### src/rtl/dmem_port_arbiter_if.sv
// rtl/dmem_port_arbiter_if.sv - bus bundle between core, debug port, data memory and the arbiter
// Purpose: groups the port-C (core), port-D (DMA/debug) and memory-side signals.
// Ports (slave = arbiter view):
//   port C : c_MemWrite, c_MemRead, c_MemDataType, c_Addr, c_WriteData in; c_ReadData, c_stall out
//   port D : d_req, d_we, d_type, d_addr, d_wdata in; d_gnt, d_rvalid, d_rdata, d_err out
//   memory : MemWrite, MemRead, MemDataType, ALUResult_Addr, WriteData out; ReadData in
interface dmem_port_arbiter_if #(
  parameter int WIDTH = 32
);
  logic             c_MemWrite;
  logic             c_MemRead;
  logic [2:0]       c_MemDataType;
  logic [WIDTH-1:0] c_Addr;
  logic [WIDTH-1:0] c_WriteData;
  logic [WIDTH-1:0] c_ReadData;
  logic             c_stall;

  logic             d_req;
  logic             d_we;
  logic [2:0]       d_type;
  logic [WIDTH-1:0] d_addr;
  logic [WIDTH-1:0] d_wdata;
  logic             d_gnt;
  logic             d_rvalid;
  logic [WIDTH-1:0] d_rdata;
  logic             d_err;

  logic             MemWrite;
  logic             MemRead;
  logic [2:0]       MemDataType;
  logic [WIDTH-1:0] ALUResult_Addr;
  logic [WIDTH-1:0] WriteData;
  logic [WIDTH-1:0] ReadData;

  modport slave (
    input  c_MemWrite, c_MemRead, c_MemDataType, c_Addr, c_WriteData,
    output c_ReadData, c_stall,
    input  d_req, d_we, d_type, d_addr, d_wdata,
    output d_gnt, d_rvalid, d_rdata, d_err,
    output MemWrite, MemRead, MemDataType, ALUResult_Addr, WriteData,
    input  ReadData
  );

  modport master (
    output c_MemWrite, c_MemRead, c_MemDataType, c_Addr, c_WriteData,
    input  c_ReadData, c_stall,
    output d_req, d_we, d_type, d_addr, d_wdata,
    input  d_gnt, d_rvalid, d_rdata, d_err,
    input  MemWrite, MemRead, MemDataType, ALUResult_Addr, WriteData,
    output ReadData
  );
endinterface

### src/rtl/dmem_port_arbiter.sv
// rtl/dmem_port_arbiter.sv - shares the single-port data memory between core (port C) and DMA/debug (port D)
// Purpose: fixed priority to port C, with a starvation counter that forces a one-cycle
//          port-D grant (stalling the core) after STARVE_LIMIT consecutive denied cycles.
//          Port-D reads return through a registered d_rvalid/d_rdata/d_err pulse.
// Ports:
//   CPU_clk   : clock, rising edge
//   CPU_rst_n : asynchronous active-low reset
//   bus       : dmem_port_arbiter_if.slave (port C, port D and memory-side signals)
module dmem_port_arbiter #(
  parameter int WIDTH        = 32,
  parameter int DMEM_DEPTH   = 64,
  parameter int STARVE_LIMIT = 8
) (
  input  logic               CPU_clk,
  input  logic               CPU_rst_n,
  dmem_port_arbiter_if.slave bus
);
  localparam int AW = $clog2(4 * DMEM_DEPTH);
  localparam int CW = $clog2(STARVE_LIMIT + 1);
  localparam logic [CW-1:0] LIMIT    = CW'(STARVE_LIMIT);
  localparam logic [CW-1:0] LIMIT_M1 = CW'(STARVE_LIMIT - 1);

  typedef enum logic [1:0] {
    ARB   = 2'd0,
    FORCE = 2'd1,
    COOL  = 2'd2
  } state_t;

  state_t           r_state;
  logic [CW-1:0]    r_starve_cnt;
  logic             r_rvalid;
  logic             r_err;
  logic [WIDTH-1:0] r_rdata;

  logic             w_c_act;
  logic             w_d_oor;
  logic             w_c_own;
  logic             w_d_own;
  logic             w_force_next;
  logic             w_mem_write;
  logic             w_mem_read;
  logic [2:0]       w_mem_type;
  logic [WIDTH-1:0] w_mem_addr;
  logic [WIDTH-1:0] w_mem_wdata;

  assign w_c_act = bus.c_MemWrite | bus.c_MemRead;
  assign w_d_oor = (bus.d_addr >> AW) != '0;

  // Ownership is a function of the registered state and the live requests.
  // COOL arbitrates exactly like ARB; it only differs in never entering FORCE.
  always_comb begin
    w_c_own = 1'b0;
    w_d_own = 1'b0;
    case (r_state)
      // d_req is held by protocol in FORCE; gating on it avoids a phantom access.
      FORCE:   w_d_own = bus.d_req;
      default: begin
        w_c_own = w_c_act;
        w_d_own = !w_c_act && bus.d_req;
      end
    endcase
  end

  // >= keeps STARVE_LIMIT=1 from saturating past the trigger after a COOL denial.
  assign w_force_next = (r_state == ARB) && bus.d_req && !w_d_own &&
                        (r_starve_cnt >= LIMIT_M1);

  always_comb begin
    w_mem_write = 1'b0;
    w_mem_read  = 1'b0;
    w_mem_type  = 3'b010;
    w_mem_addr  = '0;
    w_mem_wdata = '0;
    if (w_c_own) begin
      w_mem_write = bus.c_MemWrite;
      w_mem_read  = bus.c_MemRead;
      w_mem_type  = bus.c_MemDataType;
      w_mem_addr  = bus.c_Addr;
      w_mem_wdata = bus.c_WriteData;
    end else if (w_d_own) begin
      w_mem_write = bus.d_we && !w_d_oor;
      w_mem_read  = !bus.d_we;
      w_mem_type  = bus.d_type;
      w_mem_addr  = bus.d_addr;
      w_mem_wdata = bus.d_wdata;
    end
  end

  // Memory writes are blocked outright while reset is asserted.
  assign bus.MemWrite       = w_mem_write & CPU_rst_n;
  assign bus.MemRead        = w_mem_read;
  assign bus.MemDataType    = w_mem_type;
  assign bus.ALUResult_Addr = w_mem_addr;
  assign bus.WriteData      = w_mem_wdata;

  assign bus.c_ReadData = w_c_own ? bus.ReadData : '0;
  assign bus.c_stall    = (r_state == FORCE) && w_c_act;
  assign bus.d_gnt      = w_d_own;
  assign bus.d_rvalid   = r_rvalid;
  assign bus.d_rdata    = r_rdata;
  assign bus.d_err      = r_err;

  always_ff @(posedge CPU_clk or negedge CPU_rst_n) begin
    if (!CPU_rst_n) begin
      r_state      <= ARB;
      r_starve_cnt <= '0;
      r_rvalid     <= 1'b0;
      r_err        <= 1'b0;
      r_rdata      <= '0;
    end else begin
      case (r_state)
        ARB:     if (w_force_next) r_state <= FORCE;
        FORCE:   r_state <= COOL;
        default: r_state <= ARB;
      endcase

      if (!bus.d_req || w_d_own) begin
        r_starve_cnt <= '0;
      end else if (r_starve_cnt != LIMIT) begin
        r_starve_cnt <= r_starve_cnt + 1'b1;
      end

      r_rvalid <= w_d_own;
      r_err    <= w_d_own && w_d_oor;
      if (w_d_own) begin
        r_rdata <= (!bus.d_we && !w_d_oor) ? bus.ReadData : '0;
      end
    end
  end
endmodule

### src/flat_wrapper.sv
// flat-port wrapper written by rule: the top's interface ports become plain ports
module dmem_port_arbiter_flat 
#(
  parameter int WIDTH        = 32,
  parameter int DMEM_DEPTH   = 64,
  parameter int STARVE_LIMIT = 8
)
  (CPU_clk, CPU_rst_n, bus_c_MemWrite, bus_c_MemRead, bus_c_MemDataType, bus_c_Addr, bus_c_WriteData, bus_c_ReadData, bus_c_stall, bus_d_req, bus_d_we, bus_d_type, bus_d_addr, bus_d_wdata, bus_d_gnt, bus_d_rvalid, bus_d_rdata, bus_d_err, bus_MemWrite, bus_MemRead, bus_MemDataType, bus_ALUResult_Addr, bus_WriteData, bus_ReadData);
  dmem_port_arbiter_if #(.WIDTH(WIDTH)) bus_i ();
  input  logic CPU_clk;
  input  logic CPU_rst_n;
  input wire logic [$bits(bus_i.c_MemWrite)-1:0] bus_c_MemWrite;
  input wire logic [$bits(bus_i.c_MemRead)-1:0] bus_c_MemRead;
  input wire logic [$bits(bus_i.c_MemDataType)-1:0] bus_c_MemDataType;
  input wire logic [$bits(bus_i.c_Addr)-1:0] bus_c_Addr;
  input wire logic [$bits(bus_i.c_WriteData)-1:0] bus_c_WriteData;
  output wire logic [$bits(bus_i.c_ReadData)-1:0] bus_c_ReadData;
  output wire logic [$bits(bus_i.c_stall)-1:0] bus_c_stall;
  input wire logic [$bits(bus_i.d_req)-1:0] bus_d_req;
  input wire logic [$bits(bus_i.d_we)-1:0] bus_d_we;
  input wire logic [$bits(bus_i.d_type)-1:0] bus_d_type;
  input wire logic [$bits(bus_i.d_addr)-1:0] bus_d_addr;
  input wire logic [$bits(bus_i.d_wdata)-1:0] bus_d_wdata;
  output wire logic [$bits(bus_i.d_gnt)-1:0] bus_d_gnt;
  output wire logic [$bits(bus_i.d_rvalid)-1:0] bus_d_rvalid;
  output wire logic [$bits(bus_i.d_rdata)-1:0] bus_d_rdata;
  output wire logic [$bits(bus_i.d_err)-1:0] bus_d_err;
  output wire logic [$bits(bus_i.MemWrite)-1:0] bus_MemWrite;
  output wire logic [$bits(bus_i.MemRead)-1:0] bus_MemRead;
  output wire logic [$bits(bus_i.MemDataType)-1:0] bus_MemDataType;
  output wire logic [$bits(bus_i.ALUResult_Addr)-1:0] bus_ALUResult_Addr;
  output wire logic [$bits(bus_i.WriteData)-1:0] bus_WriteData;
  input wire logic [$bits(bus_i.ReadData)-1:0] bus_ReadData;
  assign bus_i.c_MemWrite = bus_c_MemWrite;
  assign bus_i.c_MemRead = bus_c_MemRead;
  assign bus_i.c_MemDataType = bus_c_MemDataType;
  assign bus_i.c_Addr = bus_c_Addr;
  assign bus_i.c_WriteData = bus_c_WriteData;
  assign bus_c_ReadData = bus_i.c_ReadData;
  assign bus_c_stall = bus_i.c_stall;
  assign bus_i.d_req = bus_d_req;
  assign bus_i.d_we = bus_d_we;
  assign bus_i.d_type = bus_d_type;
  assign bus_i.d_addr = bus_d_addr;
  assign bus_i.d_wdata = bus_d_wdata;
  assign bus_d_gnt = bus_i.d_gnt;
  assign bus_d_rvalid = bus_i.d_rvalid;
  assign bus_d_rdata = bus_i.d_rdata;
  assign bus_d_err = bus_i.d_err;
  assign bus_MemWrite = bus_i.MemWrite;
  assign bus_MemRead = bus_i.MemRead;
  assign bus_MemDataType = bus_i.MemDataType;
  assign bus_ALUResult_Addr = bus_i.ALUResult_Addr;
  assign bus_WriteData = bus_i.WriteData;
  assign bus_i.ReadData = bus_ReadData;
  dmem_port_arbiter #(.WIDTH(WIDTH), .DMEM_DEPTH(DMEM_DEPTH), .STARVE_LIMIT(STARVE_LIMIT)) u_core (.CPU_clk(CPU_clk), .CPU_rst_n(CPU_rst_n), .bus(bus_i));
endmodule
### config.mk
export PLATFORM = ihp-sg13g2
export DESIGN_NAME = dmem_port_arbiter_flat
export DESIGN_NICKNAME = d
export VERILOG_FILES = /design/src/rtl/dmem_port_arbiter_if.sv /design/src/rtl/dmem_port_arbiter.sv /design/src/flat_wrapper.sv
export SDC_FILE = /design/constraint.sdc
export NUM_CORES = 1
export LEC_CHECK = 0
export BUFFER_PORTS_ARGS = -buffer_cell sg13g2_buf_2
export CELL_PAD_IN_SITES_DETAIL_PLACEMENT = 0
export CELL_PAD_IN_SITES_GLOBAL_PLACEMENT = 1
export CORE_UTILIZATION = 28
export CTS_CLUSTER_DIAMETER = 50
export DETAILED_ROUTE_END_ITERATION = 16
export GPL_TIMING_DRIVEN = 0
export PLACE_DENSITY_LB_ADDON = 0.1
export SETUP_SLACK_MARGIN = 0.5
export SLEW_MARGIN = 20
export SYNTH_ARGS = -nofsm -noshare
export SYNTH_HDL_FRONTEND = slang
export SYNTH_SLANG_ARGS = --single-unit
export TNS_END_PERCENT = 5
### constraint.sdc
create_clock -name CPU_clk -period 1.1 [get_ports CPU_clk]
set_input_delay 0 -clock CPU_clk [delete_from_list [all_inputs] [get_ports CPU_clk]]
set_output_delay 0 -clock CPU_clk [all_outputs]
set_load 0.02 [all_outputs]
# Yosys cells after proc, flatten, opt, wreduce, memory -nomap -nowiden
# Cells that the tools add are included.
[totals]
register_bits = 40
input_bits = 172
output_inout_bits = 137
word_cells = 47
[classes]
n_addsub = 1
order_cmp = 1
n_eq_ne = 3
muxes = 18
bitwise = 2
n_reduce_logical = 17
[op_table]
columns = ["op", "n"]
rows = [
  ["2-to-1 mux 32 bit", 6],
  ["nonzero test 32 bit", 1],
  ["logical AND 1 bit", 8],
  ["2-to-1 mux 4 bit", 2],
  ["2-to-1 mux 1 bit", 6],
  ["2-to-1 mux 3 bit", 2],
  ["logical NOT 1 bit", 5],
  ["adder 4 x 1 -> 4 bit, second input constant", 1],
  [">= comparator 4 x 3 -> 1 bit, second input constant", 1],
  ["inequality test 4 bit, second input constant", 1],
  ["one-hot mux 2 bit (2 select lines)", 1],
  ["== test 2 x 1 -> 1 bit, second input constant", 1],
  ["logical NOT 2 bit", 1],
  ["2-to-1 mux 2 bit", 1],
  ["inequality test 2 x 1 -> 1 bit, second input constant", 1],
  ["nonzero test 2 bit", 1],
  ["AND 1 bit", 1],
  ["logical OR 1 bit", 1],
  ["OR 1 bit", 1],
]

# Longest topological paths before layout
[depth]
word_depth = 9
ltp_mapped = 8
ltp_nobuf = 6

# Worst setup path after synthesis
# No wires, ideal clock.
[synth_path]
path_type = "register to register"
startpoint = "register u_core.r_state[1]"
endpoint = "register u_core.r_rdata[0] (netlist: u_core.bus.d_rdata[0])"
setup_ps = 128
t_arrival_ps = 751
required_ps = 972
path_slack_ps = 221
path_stages_with_launch = 9
path_buffers = 2
synth_period_minus_slack_ps = 879
cell_sequence = "dfrbpq_1 -> nand2b_2 -> inv_2 -> o21ai_1 -> buf_4 -> inv_8 -> buf_8 -> nand3b_1 -> o21ai_1"
[synth_via]
elab_chain_len = 2
[synth_rtl]
columns = ["item", "line", "text"]
rows = [
  ["from (decl)", "dmem_port_arbiter.sv:29", "state_t r_state;"],
  ["from (signal assigned)", "dmem_port_arbiter.sv:105", "r_state <= ARB;"],
  ["from (signal assigned)", "dmem_port_arbiter.sv:112", "ARB: if (w_force_next) r_state <= FORCE;"],
  ["from (signal assigned)", "dmem_port_arbiter.sv:113", "FORCE: r_state <= COOL;"],
  ["== test 2 x 1 -> 1 bit", "dmem_port_arbiter.sv:54", "case (r_state)"],
  ["2-to-1 mux 1 bit", "dmem_port_arbiter.sv:54", ""],
  ["via bus_d_gnt", "flat_wrapper.sv:24", "output wire logic [$bits(bus_i.d_gnt)-1:0] bus_d_gnt;"],
  ["to (signal assigned)", "dmem_port_arbiter.sv:126", "r_rdata <= (!bus.d_we && !w_d_oor) ? bus.ReadData : '0;"],
  ["to (decl)", "dmem_port_arbiter.sv:33", "logic [WIDTH-1:0] r_rdata;"],
]
# The timed path passes the listed nets, and every way through them passes these cells.
# A chain may end at the register's enable or synchronous reset.

# Worst setup path in the final report
[layout_path]
startpoint = "register u_core.r_state[1]"
endpoint = "output port bus_ALUResult_Addr[27]"
[layout_via]
elab_chain_len = 4
word_cells_on_any_way = 5
cone_classes = "eq/ne: 1; mux: 4"
[layout_rtl]
columns = ["item", "line", "text"]
rows = [
  ["== test 2 x 1 -> 1 bit (*)", "dmem_port_arbiter.sv:54", ""],
  ["2-to-1 mux 1 bit", "dmem_port_arbiter.sv:54", ""],
  ["2-to-1 mux 32 bit", "dmem_port_arbiter.sv:80", "end else if (w_d_own) begin"],
  ["2-to-1 mux 32 bit (*)", "dmem_port_arbiter.sv:74", "if (w_c_own) begin"],
  ["to (decl)", "flat_wrapper.sv:31", "output wire logic [$bits(bus_i.ALUResult_Addr)-1:0] bus_ALUResult_Addr;"],
]
# Every way passes the cells marked *; elsewhere a longest branch is shown, timed or not.

==> impl_metrics.yaml <==
run_status:
  outcome: "complete, but fails checks"
  violations: "negative setup slack"
clock_tree:
  cts_buffer_depth: 2
  cts_root_buf: "buf_8"
  cts_tree: "done"
  cts_buffers: 9
  htree_levels: 3
  clkLatencyLatePin_ps: 170
  path_clk_slew_ps: 30
  clock_sinks: 40
setup_path:
  regToRegSetupSlack_ps: 20
  crit_path_max_incr_delay_ps: 180
  crit_arrival_ps: 1190
  crit_family: "buffers and inverters"
  crit_slowest_cell: "dfrbpq_1"
  start_kind: "register"
  cp_num_buf_inv: 6
  cp_cell_sequence: "nand2b_2, inv_2, nor2_2, buf_8, buf_16, buf_8, buf_16, nand2_1, o21ai_1, buf_2"
  crit_path_end_kind: "output pin"
  critPathMaxFanout: 8
  criticalPathCategory: "reg2out"
  required_ps: 1100
final_layout:
  final_cell_mix: "buf_2 (291), nand2_1 (133), o21ai_1 (101)"
  final_common_cell: "buf_2"
  n_fill_cell: 1190
  final_nets: 988
  register_area_mm2: 0.00196
  drive_gt1_share_pct: 52.0
  multiInputGateArea_mm2: 0.00330
  stdcell_count: 814
  area_growth_pct: 86.5
  final_core_util_pct: 53.3
  n_antenna_cell: 0
floorplanning:
  tap_cells: 0
  dieArea_mm2: 0.0314
  die_width_um: 177
  start_util_pct: 28.6
  core_area_mm2: 0.0198
  ios: 309
  die_h_um: 177
  rows: 37
hold_path:
  hold_path_class: "in2reg"
pwr:
  clockPowerShare_pct: 23.1
  internal_power_mw: 3.28
  p_leak_nw: 675
  irDropWorstVdd_uv: 7290
  p_switching_mw: 1.01
  p_seq_share_pct: 46.3
  pwr_density_cell_mw_per_mm2: 406
  swShare_pct: 23.5
  power_frac_comb_pct: 30.6
run:
  maxCapViolCount: 0
place:
  dp_cells: 796
  dp_slack_ps: -300
  portBuffers: 307
  gp_congestion: 0.644
  dp_hpwl_um: 20200
timing:
  report.final.slew_viol_count: 0
  drv_fanout: 0
  tightest_slew_ps: 248
  fmax_mhz: 841
  period_minus_slack_ps: 1190
  finalCritPeriodShare_pct: 108
  fin_setup_tns_ps: -3590
  finalHoldViolations: 0
  setup_ws_ps: -88.4
  relSlewSlack_pct: 90.1
  rsz0062_at_grt: "true"
  whs_ps: 14.4
  setup-violations-final: 65
  fin_worst_skew_ps: 2.31
detailed_routing:
  drc: 0
  routed_wl_um: 23800
  vias: 4242
  vias_per_cell: 5.21
  routedWlPerCell_um: 29.3
  dr.pass1.iters: 4
  drtIter0Drc: 154
  ant_nets: 0
synthesis:
  synthTopCellsByArea: "dfrbpq_1 (35%), nand2_1 (21%), o21ai_1 (16%), nand3b_1 (7.2%), and2_1 (5.5%)"
  syn_avg_cell_area_um2: 12.7
  ys_ff_latch: 40
  yosys.area.top_type_share_pct: 34.6
  yosys.area.top_type: "dfrbpq_1"
  synth.cell_area_mm2: 0.00566
  synth_nets: 617
  ys_seq_area_share_pct: 34.6
  synth_cells: 445
  synth.distinct_cells: 24
  yosys_warnings: 1
global_route:
  overflow: 0
  antenna_found_initial: 0
  grt_max_degree: 9
  grt.total_usage_pct: 9.75
  grt_pass1_wl_um: 33900
  grt_pass1_vias: 4548
-- registers in the layout, indices dropped and copies added (netlist names) --
name	flops
u_core.bus.d_err	1
u_core.r_state	2
u_core.bus.d_rdata	32
u_core.r_starve_cnt	4
u_core.bus.d_rvalid	1
-- kinds of logic (layout without fill, tap and decap cells) --
logic type	after synthesis	count (layout)	synth area share (%)
AO/OA/AOI/OAI	102	102	16.4
AND/OR/NAND/NOR	255	255	38.7
flip-flops	40	40	34.6
buffers and inverters	45	414	9.53
XOR/XNOR	3	3	0.770
-- timing repair --
| item | in CTS | in global routing |
|---|---|---|
| hold buffers | 0 | 0 |
| gates resized for setup | 147 | 29 |
| pin swaps | 63 | 47 |
| setup buffers | 7 | 2 |
| gates cloned | 0 | 0 |
| setup endpoints to repair | 142 | 142 |
-- stage by stage --
| step | instance area [um^2] | power, mW |
|---|---|---|
| finish | 10500 | 4.29 |
| detailed placement | 8780 | 3.02 |
| CTS | 10200 | 4.23 |
| global placement | 8460 | 2.97 |
| global route | 10500 | 4.43 |
| floorplan | 5680 | 2.46 |
-- cell type report --
| type | instances | area share, % |
|---|---|---|
| plain buffers | 40 | 7.29 |
| clock buffers | 9 | 2.01 |
| inverters | 5 | 0.396 |
| multi-input cells | 360 | 31.3 |
| flip-flops and latches | 40 | 18.6 |
| repair buffers | 360 | 40.5 |
-- power groups by stage --
stage	registers [mW]	logic [mW]	clock network [mW]
global placement	2.00	0.971	0
CTS	1.98	1.25	0.997
global route	1.98	1.40	1.05
detailed placement	2.00	1.02	0
floorplan	2.00	0.461	0
finish	1.98	1.31	0.992
-- worst reg2reg max path: cells and delay by family (launching register included) --
family | cells | stage delay [ps]
buf+inv | 4 | 450
compound gates | 2 | 150
simple gates | 2 | 170
flops | 1 | 180
-- cells in the mapped netlist (all sizes together) --
master	number
a21oi	1
and2	34
and4	1
buf	40
dfrbpq	40
inv	5
nand2	167
nand2b	1
nand3	4
nand3b	32
nor2	6
nor3	3
nor4	7
o21ai	101
xnor2	2
xor2	1
-- final timing paths --
check / startpoint / end / cells after the start
setup / recovery: u_core.r_state[1] / bus_ALUResult_Addr[27] / 10
hold / removal: bus_ReadData[1] / u_core.bus.d_rdata[1] / 3
setup reg to reg: u_core.r_state[1] / u_core.bus.d_rdata[20] / 8
hold reg to reg: u_core.r_state[0] / u_core.r_state[0] / 1
max in group asynchronous: CPU_rst_n / u_core.bus.d_rdata[31] / 3
min in group asynchronous: CPU_rst_n / u_core.bus.d_rdata[15] / 2
-- per-layer routing --
| layer | wire [um] | vias to the layer above | GRT usage, % |
|---|---|---|---|
| Metal5 | 9 | - | 0 |
| Metal4 | 279 | 3 | 0.116 |
| Metal3 | 11300 | 51 | 16.7 |
| Metal2 | 12200 | 1939 | 22.8 |
| Metal1 | - | 2249 | - |
Note: power is estimated with default switching activity, not from simulation.
